File: src/rtl/mips_mc_pkg.sv
// mips_mc_pkg: shared opcodes, functs, FSM states and ALU operation codes for the multi-cycle MIPS core
package mips_mc_pkg;
  typedef enum logic [2:0] {S_IDLE, S_FETCH, S_DECODE, S_EXEC, S_MEM, S_WB, S_TRAP} state_t;
  typedef enum logic [2:0] {ALU_ADD, ALU_SUB, ALU_SLT, ALU_AND, ALU_OR, ALU_LUI} alu_op_t;
  localparam logic [5:0] OP_RTYPE = 6'h00;
  localparam logic [5:0] OP_J     = 6'h02;
  localparam logic [5:0] OP_JAL   = 6'h03;
  localparam logic [5:0] OP_BEQ   = 6'h04;
  localparam logic [5:0] OP_ADDIU = 6'h09;
  localparam logic [5:0] OP_ORI   = 6'h0d;
  localparam logic [5:0] OP_LUI   = 6'h0f;
  localparam logic [5:0] OP_LW    = 6'h23;
  localparam logic [5:0] OP_SW    = 6'h2b;
  localparam logic [5:0] FN_JR    = 6'h08;
  localparam logic [5:0] FN_ADDU  = 6'h21;
  localparam logic [5:0] FN_SUBU  = 6'h23;
  localparam logic [5:0] FN_AND   = 6'h24;
  localparam logic [5:0] FN_OR    = 6'h25;
  localparam logic [5:0] FN_SLT   = 6'h2a;
endpackage

File: src/rtl/mips_mc_regfile.sv
// mips_mc_regfile: 32x32 register file, two async read ports, one sync write port, $0 hardwired to zero
module mips_mc_regfile (
  input  logic        clk,
  input  logic        rst,
  input  logic [4:0]  ra1,
  input  logic [4:0]  ra2,
  output logic [31:0] rd1,
  output logic [31:0] rd2,
  input  logic        we,
  input  logic [4:0]  wa,
  input  logic [31:0] wd
);
  logic [31:0] regs [32];

  always_ff @(posedge clk or negedge rst)
    if (!rst) for (int i = 0; i < 32; i++) regs[i] <= '0;
    else if (we && wa != 5'd0) regs[wa] <= wd;

  assign rd1 = ra1 == 5'd0 ? '0 : regs[ra1];
  assign rd2 = ra2 == 5'd0 ? '0 : regs[ra2];
endmodule

File: src/rtl/mips_mc_core.sv
// mips_mc_core: multi-cycle MIPS subset core with a single shared memory port and a sticky trap state
module mips_mc_core import mips_mc_pkg::*; #(
  parameter logic [31:0] RESET_PC    = 32'h0000_0000,
  parameter int unsigned MEM_TIMEOUT = 16
) (
  input  logic        clk,
  input  logic        rst,
  output logic        mem_req,
  output logic        mem_we,
  output logic [31:0] mem_addr,
  output logic [31:0] mem_wdata,
  input  logic [31:0] mem_rdata,
  input  logic        mem_ready,
  output logic        retire,
  output logic [31:0] pc_o,
  output logic        trap
);
  state_t      state;
  alu_op_t     aop;
  logic [31:0] ir, a, b, imm, pc4, res, wcnt;
  logic [31:0] rd1, rd2, opb, alu_y, ext, ctrl_tgt, rf_wd;
  logic [5:0]  op, fn;
  logic [4:0]  rf_wa;
  logic        is_r, is_jr, r_alu, is_ctrl, is_mem, legal, jr_bad, tmo, rf_we;

  assign op = ir[31:26];
  assign fn = ir[5:0];
  assign is_r    = op == OP_RTYPE;
  assign r_alu   = is_r && ir[10:6] == 5'd0 &&
                   (fn == FN_ADDU || fn == FN_SUBU || fn == FN_SLT || fn == FN_AND || fn == FN_OR);
  assign is_jr   = is_r && fn == FN_JR;
  assign is_mem  = op == OP_LW || op == OP_SW;
  assign is_ctrl = is_jr || op == OP_BEQ || op == OP_J || op == OP_JAL;
  assign legal   = r_alu || is_ctrl || is_mem || op == OP_ORI || op == OP_LUI || op == OP_ADDIU;
  assign jr_bad  = is_jr && a[1:0] != 2'b00;
  assign tmo     = MEM_TIMEOUT != 0 && mem_req && !mem_ready && wcnt == MEM_TIMEOUT;
  assign ext     = op == OP_ORI ? {16'h0, ir[15:0]} : {{16{ir[15]}}, ir[15:0]};

  assign aop = !is_r ? (op == OP_ORI ? ALU_OR : op == OP_LUI ? ALU_LUI : ALU_ADD) :
               fn == FN_SUBU ? ALU_SUB : fn == FN_SLT ? ALU_SLT :
               fn == FN_AND  ? ALU_AND : fn == FN_OR  ? ALU_OR  : ALU_ADD;
  assign opb   = is_r ? b : imm;
  assign alu_y = aop == ALU_SUB ? a - opb :
                 aop == ALU_SLT ? {31'b0, $signed(a) < $signed(opb)} :
                 aop == ALU_AND ? a & opb :
                 aop == ALU_OR  ? a | opb :
                 aop == ALU_LUI ? {imm[15:0], 16'h0} : a + opb;

  assign ctrl_tgt = is_jr ? a :
                    (op == OP_J || op == OP_JAL) ? {pc4[31:28], ir[25:0], 2'b00} :
                    a == b ? pc4 + {imm[29:0], 2'b00} : pc4;

  // jal links during EXEC; everything else writes back in WB
  assign rf_we = state == S_WB || (state == S_EXEC && op == OP_JAL);
  assign rf_wa = state == S_EXEC ? 5'd31 : is_r ? ir[15:11] : ir[20:16];
  assign rf_wd = state == S_EXEC ? pc4 : res;
  assign retire = state == S_WB || (state == S_EXEC && is_ctrl && !jr_bad) ||
                  (state == S_MEM && mem_we && mem_ready);

  mips_mc_regfile u_rf (
    .clk(clk), .rst(rst), .ra1(ir[25:21]), .ra2(ir[20:16]), .rd1(rd1), .rd2(rd2),
    .we(rf_we), .wa(rf_wa), .wd(rf_wd)
  );

  always_ff @(posedge clk or negedge rst)
    if (!rst) begin
      state <= S_IDLE; pc_o <= RESET_PC; trap <= 1'b0; wcnt <= '0;
      mem_req <= 1'b0; mem_we <= 1'b0; mem_addr <= '0; mem_wdata <= '0;
      ir <= '0; a <= '0; b <= '0; imm <= '0; pc4 <= '0; res <= '0;
    end else begin
      wcnt <= (mem_req && !mem_ready) ? wcnt + 32'd1 : '0;
      case (state)
        S_IDLE: begin
          state <= S_FETCH; mem_req <= 1'b1; mem_we <= 1'b0; mem_addr <= pc_o;
        end
        S_FETCH:
          if (mem_ready) begin
            ir <= mem_rdata; mem_req <= 1'b0; state <= S_DECODE;
          end else if (tmo) begin
            state <= S_TRAP; trap <= 1'b1; mem_req <= 1'b0;
          end
        S_DECODE: begin
          a <= rd1; b <= rd2; pc4 <= pc_o + 32'd4; imm <= ext;
          state <= legal ? S_EXEC : S_TRAP;
          trap <= !legal;
        end
        S_EXEC:
          if (is_ctrl ? jr_bad : is_mem && alu_y[1:0] != 2'b00) begin
            state <= S_TRAP; trap <= 1'b1;
          end else if (is_ctrl) begin
            pc_o <= ctrl_tgt; state <= S_FETCH; mem_req <= 1'b1; mem_we <= 1'b0; mem_addr <= ctrl_tgt;
          end else if (is_mem) begin
            state <= S_MEM; mem_req <= 1'b1; mem_we <= op == OP_SW; mem_addr <= alu_y; mem_wdata <= b;
          end else begin
            res <= alu_y; state <= S_WB;
          end
        S_MEM:
          if (mem_ready && mem_we) begin
            pc_o <= pc4; state <= S_FETCH; mem_we <= 1'b0; mem_addr <= pc4;
          end else if (mem_ready) begin
            res <= mem_rdata; mem_req <= 1'b0; state <= S_WB;
          end else if (tmo) begin
            state <= S_TRAP; trap <= 1'b1; mem_req <= 1'b0; mem_we <= 1'b0;
          end
        S_WB: begin
          pc_o <= pc4; state <= S_FETCH; mem_req <= 1'b1; mem_we <= 1'b0; mem_addr <= pc4;
        end
        default: ;
      endcase
    end
endmodule

File: config.mk
export PLATFORM = asap7
export DESIGN_NAME = mips_mc_core
export DESIGN_NICKNAME = d
export VERILOG_FILES = /design/src/rtl/mips_mc_pkg.sv /design/src/rtl/mips_mc_regfile.sv /design/src/rtl/mips_mc_core.sv
export SDC_FILE = /design/constraint.sdc
export NUM_CORES = 2
export LEC_CHECK = 0
export BUFFER_PORTS_ARGS = -buffer_cell BUFx4_ASAP7_75t_R
export CORE_ASPECT_RATIO = 1.2
export CORE_MARGIN = 3
export CORE_UTILIZATION = 28
export CORNER = TC
export CTS_CLUSTER_DIAMETER = 30
export DETAILED_ROUTE_END_ITERATION = 6
export PLACE_DENSITY_LB_ADDON = 0.1
export SLEW_MARGIN = 5
export SYNTH_ARGS = -nofsm -noshare
export SYNTH_HDL_FRONTEND = slang
export SYNTH_HIERARCHICAL = 1
export SYNTH_MINIMUM_KEEP_SIZE = 0
export SYNTH_SLANG_ARGS = --single-unit
File: constraint.sdc
# times in ps, capacitances in fF
create_clock -name clk -period 1100 [get_ports clk]
set_input_delay 110 -clock clk [delete_from_list [all_inputs] [get_ports clk]]
set_output_delay 110 -clock clk [all_outputs]
set_load 1 [all_outputs]
==> reports/results.txt <==
The flow ran to the end, but the final reports show violations. The final reports fail on slew limit. The number of I/O port buffers is 134, and the worst-margin pin slew is 345 ps.

Across the run, the number of max-cap violations was 0. The part of the total power dissipated in combinational logic is 0.629. STA classifies the critical path endpoint as a primary output. For the number of post-CTS setup repair buffers, the log shows 0. The final standard cell utilization of the core was 0.301; the largest stage delay on the critical path was 88 ps. The slowest stage of the critical path is the DFFASRHQNx1 cell. After detailed routing, the total wire length is 54500 µm.

Excluding fillers, the count of instances in the completed layout stands at 11800. The final period utilization is 0.991, and the worst relative slew slack is -0.0773. For this design the static power due to leakage is 1030 nW. Depth of the most critical reg-to-reg path: 19. Traced cell by cell, the critical path runs through AND3x1, BUFx10, AND4x1, OR4x1, OR5x1, AO21x1, OA21x2, OA211x2, OA21x2, OA22x2, FAx1, AOI22x1, NOR2x1, OAI21x1, AND2x2, OR4x1, INVx1, BUFx4. The fraction of layout instances using a drive strength above 1 was 0.249. Row generation in the floorplan step produced 278 rows. The logs give 0.111 for the combined global-route utilization of all metal layers and 0.00142 mm² for the finished layout cell area. The initial cell density of the core was 0.281; the ratio of total power to cell area was 7660 mW/mm². The Yosys step of the flow raised 33 warnings.

Yosys attributes the largest share of cell area to DFFASRHQNx1, AO21x1, OA211x2. The tools report the M2 layer wirelength in the final routing as 20700 µm. For the post-detailed-placement cell area, the log shows 0.00137 mm². Setup repair after global routing left no endpoint under its margin.

The first detailed-routing pass ran for 4 iterations. The combined area of all synthesized cells is 0.00132 mm². The repair_antennas step left the layout with diodes totalling 0. Once detailed placement completed, the half-perimeter wirelength came to 34900 µm. Library cell with the highest instance count after synthesis: AO21x1. The detail route stage leaves a number of antenna-violating nets equal to 0.

The logs give 119 for the largest net degree at the start of global routing and 0.237 for the fraction of power consumed by sequential logic. The floorplan step set the die height to 81.3 µm. The layout filler cell count is 21700, and the M4 routed wirelength is 4380 µm. The tree is rooted in a BUFx16f.

The tools report the violation count after the first detailed-routing iteration as 2737. The number of hold violations in the final report is 0, and the clock tree skew after final layout is 16.2 ps. Registers take 494 µm².

The first global-routing pass estimated 71700 µm of wire. Using the TritonRoute via totals, the vias-per-cell ratio works out to 9.20. Pin placement for this block handled 135 I/O pins. Dividing the detail-routed wire length by the instance count gives 4.61 µm. The largest fanout on the critical path is 118, and the die outline area is 0.00559 mm². Counting tap cells, the placed design contains a total of 11600 instances. TritonCTS built the clock tree. Summed over all nets, wire length on M3 after detailed routing comes to 27800 µm. In the synthesized netlist, the number of instances is 10200. Sequential element share of the synthesized area: 0.373. The clock insertion delay at the later pin of the skew report was 132 ps; the area added between synthesis and finish was 6.98%. The area share of the largest cell type after synthesis works out to 0.373.

In this run the mean area of a mapped cell was 0.130 µm². Based on the critical path, the design can be clocked at up to 0.918 GHz. Clock-pin slew was measured on the worst setup and hold paths at 16 ps.

The share of synthesized flip-flops with an asynchronous set or reset is 1.00. Counting along the longest clock path gives a buffer depth of 4. Hold timing on the final database bottoms out at a slack of 33.2 ps. The worst setup path is of the reg2out kind. At the worst endpoint, the required time is 990 ps. Total via count in the routed design: 109000. The tree built by TritonCTS fans out to 1303 sinks. The run gives 49 as the count of different cell masters after synthesis. The tools report the clock network fraction of design power as 0.134. Library cell occupying the most area in the post-synthesis netlist: DFFASRHQNx1. For the finished layout, the period the worst path requires is 1090 ps. For the floorplan core area, the log shows 0.00471 mm². The logs give 2.87 mV for the worst supply voltage drop on vdd and 0 ps for the setup TNS after final layout. At the placement stage, the worst setup path has a slack of 188 ps. The die is 68.8 µm wide. The tools report the arrival time at the worst endpoint as 980 ps. The quantity of hold-fixing buffers added after cts was 47; the switching part of the total power was 0.472. The number of pins exceeding their max-slew limit in the final report is 50, and the final global-route overflow total is 0. The multi-input combinational cells in the finished layout cover a total of 721 µm². The tools report the via count of the first global-routing pass as 88400. Setup violations remaining at the end of the flow were counted as 0. The run gives 0 as the count of unresolved DRC violations after routing.

After the last flow step, the layout net total stands at 11000. Among all flip-flop cells after synthesis, the most frequent one is DFFASRHQNx1. The tools report the worst path setup slack after routing as 10.1 ps.

The internal power of the cells totals 5.73 mW. Post-synthesis sequential element count: 1303. STA classifies the critical path startpoint as a register.

The routability-driven placement congestion ratio is 0.624, and the number of buffers created by CTS is 85. In this run the worst hold path is classified as in2reg. The net switching power is 5.12 mW, and the final total power is 10.9 mW.

Along the worst hold path, the cell count comes to 3. The H-tree generated during clock tree synthesis spans 3 levels. Sorting the synthesized cells by how often they occur yields AO21x1, DFFASRHQNx1, NAND2x1, NOR2x1, OA211x2.
power by group through the flow:
| stage | combinational (mW) | sequential (mW) | clock [mW] |
|---|---|---|---|
| after floorplan | 5.52 | 2.37 | 0 |
| after global placement | 6.74 | 2.59 | 0 |
| after detailed placement | 6.74 | 2.60 | 0 |
| after CTS | 6.77 | 2.57 | 1.47 |
| after global routing | 7.06 | 2.61 | 1.51 |
| final | 6.83 | 2.58 | 1.45 |
layout by cell type (no fill, tap or decap), types with 57 or more instances in the layout:
| cell type | synthesis | final |
|---|---|---|
| AND4x1 | 93 | 93 |
| BUFx24 | 0 | 79 |
| BUFx2 | 853 | 57 |
| NOR2x1 | 943 | 943 |
| AO21x1 | 1395 | 1395 |
| OR4x1 | 149 | 149 |
| AND3x1 | 335 | 335 |
| OAI21x1 | 123 | 123 |
| OR2x2 | 137 | 137 |
| INVx1 | 738 | 719 |
| AND2x2 | 329 | 329 |
| DFFASRHQNx1 | 1303 | 1303 |
| OA21x2 | 483 | 483 |
| OA211x2 | 865 | 865 |
| BUFx3 | 131 | 128 |
| AO221x1 | 134 | 134 |
| OR3x1 | 298 | 298 |
| AOI21x1 | 104 | 104 |
| BUFx4 | 1 | 133 |
| BUFx6f | 4 | 64 |
| XNOR2x2 | 114 | 114 |
| TIEHIx1 | 2 | 1303 |
| NAND2x1 | 1119 | 1119 |
registers in the layout (all words and copies together), names as in the netlist:
| name | count |
|---|---|
| trap | 1 |
| mem_wdata | 32 |
| res | 32 |
| mem_addr | 32 |
| pc4 | 32 |
| mem_req | 1 |
| u_rf/regs | 992 |
| mem_we | 1 |
| state | 3 |
| wcnt | 32 |
| pc_o | 32 |
| imm | 17 |
| a | 32 |
| ir | 32 |
| b | 32 |
cell families (layout without fill, tap and decap cells):
group	after synthesis	in the layout	synth area share
adders and majority gates	57	57	0.00592
buffers and inverters	1744	1276	0.0822
and+or+nand+nor	3463	3463	0.234
xor gates and xnor gates	150	150	0.0182
DFF	1303	1303	0.373
AOI/OAI and AO/OA	3434	3434	0.287
other	2	1303	0.0000661
worst max-delay path: cells and delay by family (launching register included):
kind            cells  cell delay (ps)
compound gates      7              205
fa+ha+maj           1               32
buf+inv             3               83
flops               1               88
simple gates        7              332
worst paths after layout:
kind | start | endpoint | slack [ps]
worst max-delay path | ir[29]$_DFFE_PN0P_ | retire | 10
worst min-delay path | mem_rdata[14] | ir[14]$_DFFE_PN0P_ | 33
worst max register to register | ir[29]$_DFFE_PN0P_ | pc_o[29]$_DFFE_PN0P_ | 141
worst min register to register | u_rf/regs[307]$_DFFE_PN0P_ | u_rf/regs[307]$_DFFE_PN0P_ | 57
max in group asynchronous | rst | u_rf/regs[831]$_DFFE_PN0P_ | 808
min in group asynchronous | rst | a[17]$_DFFE_PN0P_ | 40
layout make-up:
cell class / instances / share of cell area
Clock buffer: 127 / 0.0303
Clock inverter: 22 / 0.00189
Inverter: 739 / 0.0232
Multi-Input combinational cell: 7104 / 0.509
Sequential cell: 1303 / 0.349
Tap cell: 836 / 0.0172
Tie cell: 1303 / 0.0402
Timing Repair Buffer: 388 / 0.0292
layer usage:
metal,part of all wire,GRT usage,vias up
M7,0.00099,0.000939,-
M6,0.00017,0.000174,8
M5,0.028,0.0205,11
M4,0.080,0.0247,609
M3,0.51,0.241,6842
M2,0.38,0.248,66000
M1,-,-,35400
No activity file was read; power rests on OpenSTA's default activity.
